--- config.mk ---
export PLATFORM = ihp-sg13g2
export DESIGN_NAME = alu_operand_loader
export DESIGN_NICKNAME = d
export VERILOG_FILES = /design/src/rtl/alu_operand_loader.sv
export SDC_FILE = /design/constraint.sdc
export NUM_CORES = 1
export LEC_CHECK = 0
export ABC_CLOCK_PERIOD_IN_PS = 2900
export BUFFER_PORTS_ARGS = -buffer_cell sg13g2_buf_2
export CAP_MARGIN = 0
export CORE_AREA = 20 20 119 122
export CTS_CLUSTER_DIAMETER = 60
export DETAILED_ROUTE_END_ITERATION = 6
export DIE_AREA = 0 0 139 142
export MAX_ROUTING_LAYER = Metal4
export PLACE_DENSITY = 0.83
export REMOVE_ABC_BUFFERS = 1
export SLEW_MARGIN = 10
export SYNTH_ARGS = -nofsm -noshare
export SYNTH_HDL_FRONTEND = slang
export SYNTH_SLANG_ARGS = --single-unit
--- constraint.sdc ---
create_clock -name clk -period 2.9 [get_ports clk]
set_clock_uncertainty 0.1 [all_clocks]
set_input_delay 0.145 -clock clk [delete_from_list [all_inputs] [get_ports clk]]
set_output_delay 0.145 -clock clk [all_outputs]
set_load 0.02 [all_outputs]
--- src/rtl/alu_operand_loader.sv ---
// Operand loader for the mini-ALU: debounces the enter/back buttons and steps
// through capturing operand a, operand b and the function code from the switches.
module alu_operand_loader #(
  parameter int WIDTH     = 6,
  parameter int DB_CYCLES = 1000000
) (
  input  logic             clk,
  input  logic             rst,
  input  logic [WIDTH-1:0] sw,
  input  logic             btn_enter,
  input  logic             btn_back,
  output logic [WIDTH-1:0] a,
  output logic [WIDTH-1:0] b,
  output logic [2:0]       fxn,
  output logic             valid,
  output logic [1:0]       state,
  output logic             fxn_err
);

  localparam int CW = $clog2(DB_CYCLES + 1);

  typedef enum logic [1:0] {
    LOAD_A = 2'd0,
    LOAD_B = 2'd1,
    LOAD_F = 2'd2,
    RUN    = 2'd3
  } state_t;

  state_t cur_state, nxt_state;

  // Index 0 is enter, index 1 is back; both buttons get identical treatment.
  logic [1:0]    raw, sync1, sync2, level, level_q, pulse;
  logic [CW-1:0] cnt [2];
  logic          enter_pulse, back_pulse;

  assign raw = {btn_back, btn_enter};

  // A level is accepted only after DB_CYCLES consecutive disagreeing samples.
  always_ff @(posedge clk) begin
    if (rst) begin
      sync1   <= '0;
      sync2   <= '0;
      level   <= '0;
      level_q <= '0;
      for (int i = 0; i < 2; i++) cnt[i] <= '0;
    end else begin
      sync1   <= raw;
      sync2   <= sync1;
      level_q <= level;
      for (int i = 0; i < 2; i++) begin
        if (sync2[i] == level[i]) begin
          cnt[i] <= '0;
        end else if (cnt[i] == CW'(DB_CYCLES - 1)) begin
          level[i] <= sync2[i];
          cnt[i]   <= '0;
        end else begin
          cnt[i] <= cnt[i] + 1'b1;
        end
      end
    end
  end

  assign pulse       = level & ~level_q;
  assign enter_pulse = pulse[0];
  assign back_pulse  = pulse[1];

  logic [WIDTH-1:0] nxt_a, nxt_b;
  logic [2:0]       nxt_fxn;
  logic             nxt_err, fxn_legal;

  // Codes 100 and 101 have no matching function in the mux stage.
  assign fxn_legal = !(sw[2] && !sw[1]);

  // Back takes priority over enter when both pulse together.
  always_comb begin
    nxt_state = cur_state;
    nxt_a     = a;
    nxt_b     = b;
    nxt_fxn   = fxn;
    nxt_err   = fxn_err;
    if (back_pulse) begin
      nxt_err = 1'b0;
      case (cur_state)
        LOAD_B:  nxt_state = LOAD_A;
        LOAD_F:  nxt_state = LOAD_B;
        RUN:     nxt_state = LOAD_F;
        default: nxt_state = cur_state;
      endcase
    end else if (enter_pulse) begin
      case (cur_state)
        LOAD_A: begin
          nxt_a     = sw;
          nxt_state = LOAD_B;
        end
        LOAD_B: begin
          nxt_b     = sw;
          nxt_state = LOAD_F;
        end
        LOAD_F: begin
          if (fxn_legal) begin
            nxt_fxn   = sw[2:0];
            nxt_err   = 1'b0;
            nxt_state = RUN;
          end else begin
            nxt_err = 1'b1;
          end
        end
        default: nxt_state = LOAD_A;
      endcase
    end
  end

  always_ff @(posedge clk) begin
    if (rst) begin
      cur_state <= LOAD_A;
      a         <= '0;
      b         <= '0;
      fxn       <= 3'b000;
      fxn_err   <= 1'b0;
      valid     <= 1'b0;
    end else begin
      cur_state <= nxt_state;
      a         <= nxt_a;
      b         <= nxt_b;
      fxn       <= nxt_fxn;
      fxn_err   <= nxt_err;
      valid     <= (nxt_state == RUN);
    end
  end

  assign state = cur_state;

endmodule

==> results of run 1 <==
==> flip-flops by register name, indices dropped and copies added (netlist names) <==
name     count
state        2
b            6
cnt         40
sync1        2
fxn_err      1
a            6
sync2        2
fxn          3
level        2
level_q      2
valid        1
==> timing repair <==
item,CTS,global route
hold buffers,10,0
endpoints found under the hold margin,21,0
endpoints found under the setup margin,0,0
setup buffers,0,0
resized for setup,0,0
==> path summary, 6_finish.rpt <==
kind,from,to
hold / removal,sync1[0],sync2[0]
hold reg to reg,sync1[0],sync2[0]
setup / recovery,level[0],b[4]
setup reg to reg,level[0],b[4]
==> synth_stat cells <==
library cell	number	area [um^2]
sg13g2_dfrbpq_1	67	3280
sg13g2_nor2_1	48	348
sg13g2_nand2_1	38	276
sg13g2_xor2_1	21	305
sg13g2_xnor2_1	19	276
sg13g2_a21oi_1	18	163
sg13g2_nand3_1	16	145
sg13g2_nand2b_1	12	109
sg13g2_nand4_1	12	131
sg13g2_nor2b_1	8	72.6
sg13g2_o21ai_1	8	72.6
sg13g2_inv_1	7	38.1
sg13g2_buf_1	6	43.5
sg13g2_nor4_1	6	65.3
sg13g2_nor3_1	5	45.4
sg13g2_and2_1	4	36.3
sg13g2_and4_1	3	43.5
sg13g2_mux2_1	3	54.4
sg13g2_buf_2	2	18.1
sg13g2_nor2_2	2	21.8
sg13g2_a21o_1	1	12.7
sg13g2_and3_1	1	12.7
sg13g2_buf_4	1	14.5
sg13g2_buf_8	1	23.6
sg13g2_nor4_2	1	21.8
sg13g2_or2_1	1	9.07
sg13g2_or3_1	1	12.7
sg13g2_tiehi	1	7.26
==> routing by layer <==
metal | routed length [um] | part of all wire [%]
Metal5 | 0 | 0
Metal4 | 158 | 1.9
Metal3 | 3020 | 36
Metal2 | 5210 | 62
==> cell families (layout without fill, tap and decap cells) <==
| logic type | count (synthesis) | count (layout) | synth area share, % |
|---|---|---|---|
| multiplexers | 3 | 3 | 0.962 |
| AND/OR/NAND/NOR | 158 | 158 | 23.8 |
| XOR/XNOR | 40 | 40 | 10.3 |
| other | 1 | 67 | 0.128 |
| AO/OA/AOI/OAI | 27 | 27 | 4.39 |
| buffers and inverters | 17 | 85 | 2.44 |
| flip-flops | 67 | 67 | 58.0 |
==> power by group through the flow <==
stage,registers [mW],clock network (mW),logic [mW]
after CTS,1.25,0.703,0.0318
after floorplan,1.27,0,0.0137
after global routing,1.25,0.739,0.0376
final,1.25,0.688,0.0338
after detailed placement,1.27,0,0.0244
after global placement,1.27,0,0.0241
==> cell type report <==
cell class | instances | share of cell area (%)
clock buffer | 17 | 5.60
clock inverter | 13 | 1.01
inverter | 7 | 0.545
multi-input combinational | 228 | 31.9
sequential | 67 | 46.9
tie | 67 | 6.95
timing repair buffer | 48 | 7.01
==> worst max-delay path, cell delays in order (launching register included) <==
cell                  delay (ps)
sg13g2_dfrbpq_1              210
sg13g2_nand2b_1              180
sg13g2_nand2b_1              200
sg13g2_buf_1                 170
sg13g2_nor2_1                240
sg13g2_nand2_1               100
sg13g2_a21oi_1                70
sg13g2_dlygate4sd3_1         360
==> cells in the final DEF, fill, tap and decap left out, drive strengths merged, types with 3 or more instances in the layout <==
master | Yosys | layout
inv | 7 | 20
dfrbpq | 67 | 67
buf | 10 | 55
nor2b | 8 | 8
dlygate4sd3 | 0 | 10
o21ai | 8 | 8
tiehi | 1 | 67
nor3 | 5 | 5
a21oi | 18 | 18
and4 | 3 | 3
nor2 | 50 | 50
nand2 | 38 | 38
nand3 | 16 | 16
mux2 | 3 | 3
xor2 | 21 | 21
nand2b | 12 | 12
nand4 | 12 | 12
nor4 | 7 | 7
xnor2 | 19 | 19
and2 | 4 | 4
==> stage by stage <==
stage	area, um^2	total power [mW]	hold WS (ps)	std cells	worst slack (ps)
2_1_floorplan	6040	1.28	97.7	369	1570
3_3_place_gp	6370	1.29	148	407	1350
3_5_place_dp	6370	1.29	155	407	1310
4_1_cts	6990	1.99	165	447	1150
5_1_grt	6990	2.03	171	447	1050
6_report	6990	1.98	160	447	1130
==> results.py, run 1 <==
metrics = {
    "power_and_ir_drop": {
        "power.clock.fraction_pct": 34.8,
        "p_leak_nw": 205,
        "vdd_drop_max_v": 0.00358,
        "power_report.internal_total_mw": 1.69,
        "p_sw_mw": 0.282,
        "power.sequential.fraction_pct": 63.5,
        "p_sw_share_pct": 14.3,
        "combPwrFrac_pct": 1.7,
        "power_density_nw_per_um2": 283,
    },
    "synthesis": {
        "average_footprint_of_a_synthesized_cell_um2": 18.1,
        "seq_area_frac_synth_pct": 58.0,
        "netlist_area_um2": 5660,
        "yosys.cell_types.count": 28,
        "synth-warning-count": 1,
        "yosys_register_bits": 67,
        "syn_inst": 313,
    },
    "worst_setup_path": {
        "worstSetupPathType": "register to register",
        "worst_ep_arrival_time_ps": 1880,
        "reg2reg_setup_slack_ps": 1130,
        "crit_required_ps": 3010,
        "critical_path.startpoint_type": "register",
        "end_kind": "register",
        "critical_path.max_fanout": 8,
        "r2r.worst_path.cells": 7,
    },
    "layout": {
        "share_of_final_layout_standard_cells_stronger_than_drive_strength_1_pct": 10.7,
        "multi_input_gate_area_in_the_final_layout_um2": 2230,
        "final_util_pct": 72.3,
        "num-fill-cells": 432,
        "syn2layout_area_growth_pct": 23.5,
        "antenna_cells": 0,
        "nets": 446,
        "ff_latch_area_um2": 3280,
    },
    "timing": {
        "worst-slew-pin-transition_ps": 456,
        "timing.final.crit_share_pct": 60.9,
        "layout_min_cycle_time_ps": 1770,
        "fmax_mhz": 566,
        "hold_viol_final": 0,
        "timing.final.max_slew_violations": 0,
        "grt_setup_unrepaired": "false",
        "fanout_violations": 1,
        "timing.slew.headroom_pct": 81.8,
        "setup_viol": 0,
        "totalNegativeSetupSlack_ps": 0,
    },
    "die": {
        "std_cell_rows": 26,
        "floorplan.die_area_um2": 19700,
        "initial_core_util_pct": 58.5,
        "inserted_tap_cell_count": 0,
        "core_region_area_um2": 9670,
        "fp.dieH_um": 142,
        "chipWidth_um": 139,
        "io_pins": 29,
    },
    "detailed_routing": {
        "final_antenna_net_count": 0,
        "detail_route.first_pass.iterations": 4,
        "drcViolationCount": 0,
        "postRouteWirelength_mm": 8.38,
        "detail_routed_net_length_per_standard_cell_um": 18.8,
        "route.detailed.vias_per_inst": 5.11,
        "first_iter_violations": 170,
        "via_count": 2286,
    },
    "placed_design": {
        "detailed_place_hpwl_mm": 6.05,
        "io_buffers": 28,
        "gp_congestion": 0.615,
    },
    "global_route": {
        "grt_start_max_net_pins": 17,
        "global_route.peak_usage_layer": "Metal2",
        "antenna_found_initial": 0,
        "grt.metal3_usage_pct": 8.27,
        "grt_use_metal4_pct": 0,
        "final_global_route_overflow_total": 0,
        "grt_pass1_wl_mm": 13.6,
        "grt_util_metal2_pct": 17.6,
        "grt_pass1_vias": 2310,
        "global_route.usage.total_pct": 8.57,
    },
    "job": {
        "maxCapViolCount": 0,
    },
    "clock_network": {
        "cts.sink_count": 67,
        "cts-htree-levels": 4,
        "cts_made_buffers": 17,
        "clkLatencyLatePin_ps": 330,
        "clk_pin_slew_worst_paths_ps": 30,
        "cts_tree": "built",
        "root_buffer": "sg13g2_buf_4",
        "bufs_on_longest_clock_path": 2,
    },
    "hold_path": {
        "hold_path_class": "register to register",
        "hold_path_depth": 1,
    },
    "outcome": {
        "outcome": "finished, violations left",
        "violations": "max-fanout violations",
    },
}
No activity file was read; power rests on OpenSTA's default activity.
==> run 2, diff against run 1 <==
- ABC_CLOCK_PERIOD_IN_PS: 2900 -> 1700
- CORE_AREA: 20 20 119 122 -> 20 20 120 123
- DIE_AREA: 0 0 139 142 -> 0 0 140 143
- PLACE_DENSITY: 0.83 -> 0.82
- clock period: 2.9 -> 1.7 ns (I/O delays scaled with it)
==> run 2 against run 1 <==
- the flow still finishes with violations (max-fanout violations)
- non-clock buffer count rose by 2
- wire length fell by 2.0%
- total power rose by 70%
- largest power group unchanged
==> results.py, run 2 (synthesized netlist as in run 1, its figures left out) <==
metrics = {
    "die": {
        "fp.dieH_um": 143,
        "inserted_tap_cell_count": 0,
        "core_region_area_um2": 9810,
        "initial_core_util_pct": 57.7,
        "floorplan.die_area_um2": 20000,
        "io_pins": 29,
        "chipWidth_um": 140,
        "std_cell_rows": 26,
    },
    "global_route": {
        "global_route.usage.total_pct": 8.29,
        "grt_start_max_net_pins": 17,
        "grt_pass1_wl_mm": 13.1,
        "final_global_route_overflow_total": 0,
        "antenna_found_initial": 0,
        "grt_pass1_vias": 2306,
    },
    "placed_design": {
        "post_dp_cell_area_um2": 6390,
        "detailed_place_hpwl_mm": 6.17,
        "gp_congestion": 0.616,
        "io_buffers": 28,
    },
    "layout": {
        "regMostFlops": "cnt",
        "layout_common_cells": "67 x sg13g2_dfrbpq_1, 67 x sg13g2_tiehi, 48 x sg13g2_nor2_1",
        "syn2layout_area_growth_pct": 23.6,
        "nets": 448,
        "largest_register_ff_count": 40,
        "share_of_final_layout_standard_cells_stronger_than_drive_strength_1_pct": 10.7,
        "reg_top3": "cnt: 40 flops, a: 6 flops, b: 6 flops",
        "antenna_cells": 0,
        "num-fill-cells": 446,
        "layout.cell_area.non_filler_um2": 7000,
    },
    "detailed_routing": {
        "via_count": 2282,
        "final_antenna_net_count": 0,
        "route.detailed.vias_per_inst": 5.08,
        "detail_route.first_pass.iterations": 4,
        "detailroute.wirelength.metal4_um": 99,
        "dr.max_layer_used": "Metal4",
        "first_iter_violations": 160,
        "wl_metal2_mm": 4.98,
        "detail_routed_net_length_per_standard_cell_um": 18.3,
        "drcViolationCount": 0,
        "wl_metal3_mm": 3.13,
        "postRouteWirelength_mm": 8.21,
    },
    "power_and_ir_drop": {
        "design_power_total_mw": 3.36,
        "power_report.internal_total_mw": 2.89,
        "combPwrFrac_pct": 1.7,
        "power_density_nw_per_um2": 479,
        "power.clock.fraction_pct": 34.5,
        "p_leak_nw": 212,
        "p_sw_share_pct": 13.8,
        "power.sequential.fraction_pct": 63.8,
        "p_sw_mw": 0.465,
        "vdd_drop_max_v": 0.00296,
    },
    "worst_setup_path": {
        "r2r_start": "cnt[0][0]",
        "critical_path.endpoint": "cnt[0][15]",
        "worst_ep_arrival_time_ps": 1630,
        "crit_required_ps": 1800,
        "reg2reg_setup_slack_ps": 180,
        "worstSetupPathType": "register to register",
        "r2r.worst_path.cells": 6,
        "worst_setup_path_startpoint": "cnt[0][0]",
        "critical_path.startpoint_type": "register",
        "critical_path.max_fanout": 8,
        "end_kind": "register",
        "critical_path.reg2reg.endpoint": "cnt[0][15]",
    },
    "timing": {
        "layout_min_cycle_time_ps": 1520,
        "timing.final.crit_share_pct": 89.5,
        "timing.slew.headroom_pct": 83.3,
        "timing.final.max_slew_violations": 0,
        "grt_setup_unrepaired": "false",
        "fanout_violations": 1,
        "totalNegativeSetupSlack_ps": 0,
        "hold_viol_final": 0,
        "setup_viol": 0,
        "worst-slew-pin-transition_ps": 419,
        "fmax_mhz": 657,
    },
    "clock_network": {
        "cts_tree": "built",
        "postCtsSetupBuffers": 0,
        "cts_made_buffers": 17,
        "cts-htree-levels": 4,
        "bufs_on_longest_clock_path": 2,
        "clkLatencyLatePin_ps": 330,
        "cts.sink_count": 67,
        "clk_pin_slew_worst_paths_ps": 30,
        "root_buffer": "sg13g2_buf_4",
    },
    "outcome": {
        "violations": "max-fanout violations",
        "outcome": "finished, violations left",
    },
    "job": {
        "maxCapViolCount": 0,
    },
    "hold_path": {
        "hold_path_class": "register to register",
    },
}
==> run 2: worst min path at each step <==
stage	startpoint	to	slack (ps)	depth (start not counted)
finish	sync1[0]	sync2[0]	160	1
global route	btn_enter	sync1[0]	160	3
CTS	rst	b[3]	160	3
detailed placement	btn_enter	sync1[0]	140	2
global placement	btn_enter	sync1[0]	140	2
floorplan	rst	a[0]	40	1
==> run 2: cell type report <==
class | instances | area, um^2 | share of cell area, %
Clock inverter | 13 | 70.8 | 1.01
Timing Repair Buffer | 50 | 495 | 7.08
Multi-Input combinational cell | 228 | 2230 | 31.9
Clock buffer | 17 | 392 | 5.60
Inverter | 7 | 38.1 | 0.544
Tie cell | 67 | 486 | 6.95
Sequential cell | 67 | 3280 | 46.9
==> run 2: timing repair <==
item                                    CTS  global route
endpoints found under the hold margin    24             0
hold buffers                              9             0
gates resized for setup                   0             0
endpoints found under the setup margin    0             0
==> run 2: routing by layer <==
layer | GRT usage, % | vias to the layer above
Metal5 | - | -
Metal3 | 8.28 | 24
Metal1 | - | 1290
Metal2 | 16.6 | 968
Metal4 | 0 | 0
==> run 2: power groups by stage <==
stage / Sequential (mW) / Clock [mW] / Combinational [mW]
after floorplan: 2.16 / 0 / 0.0234
after global placement: 2.16 / 0 / 0.0410
after detailed placement: 2.16 / 0 / 0.0413
after CTS: 2.14 / 1.19 / 0.0540
after global routing: 2.14 / 1.25 / 0.0642
final: 2.14 / 1.16 / 0.0573
==> run 2: worst max-delay path, cell delays in order, from the launching register on <==
cell,delay [ps]
sg13g2_dfrbpq_1,220
sg13g2_nand4_1,230
sg13g2_nor2_1,190
sg13g2_nand4_1,230
sg13g2_nand2b_1,140
sg13g2_buf_1,200
sg13g2_nor2_1,80
==> run 2: stage by stage <==
stage,instances,util (%),worst slack (ps),hold slack [ps]
after detailed placement,410,65.1,169,140
after floorplan,369,-,367,37.7
after CTS,449,71.3,130,157
after global placement,410,65.1,214,138
final,449,71.3,179,157
after global routing,449,71.3,4.82,159
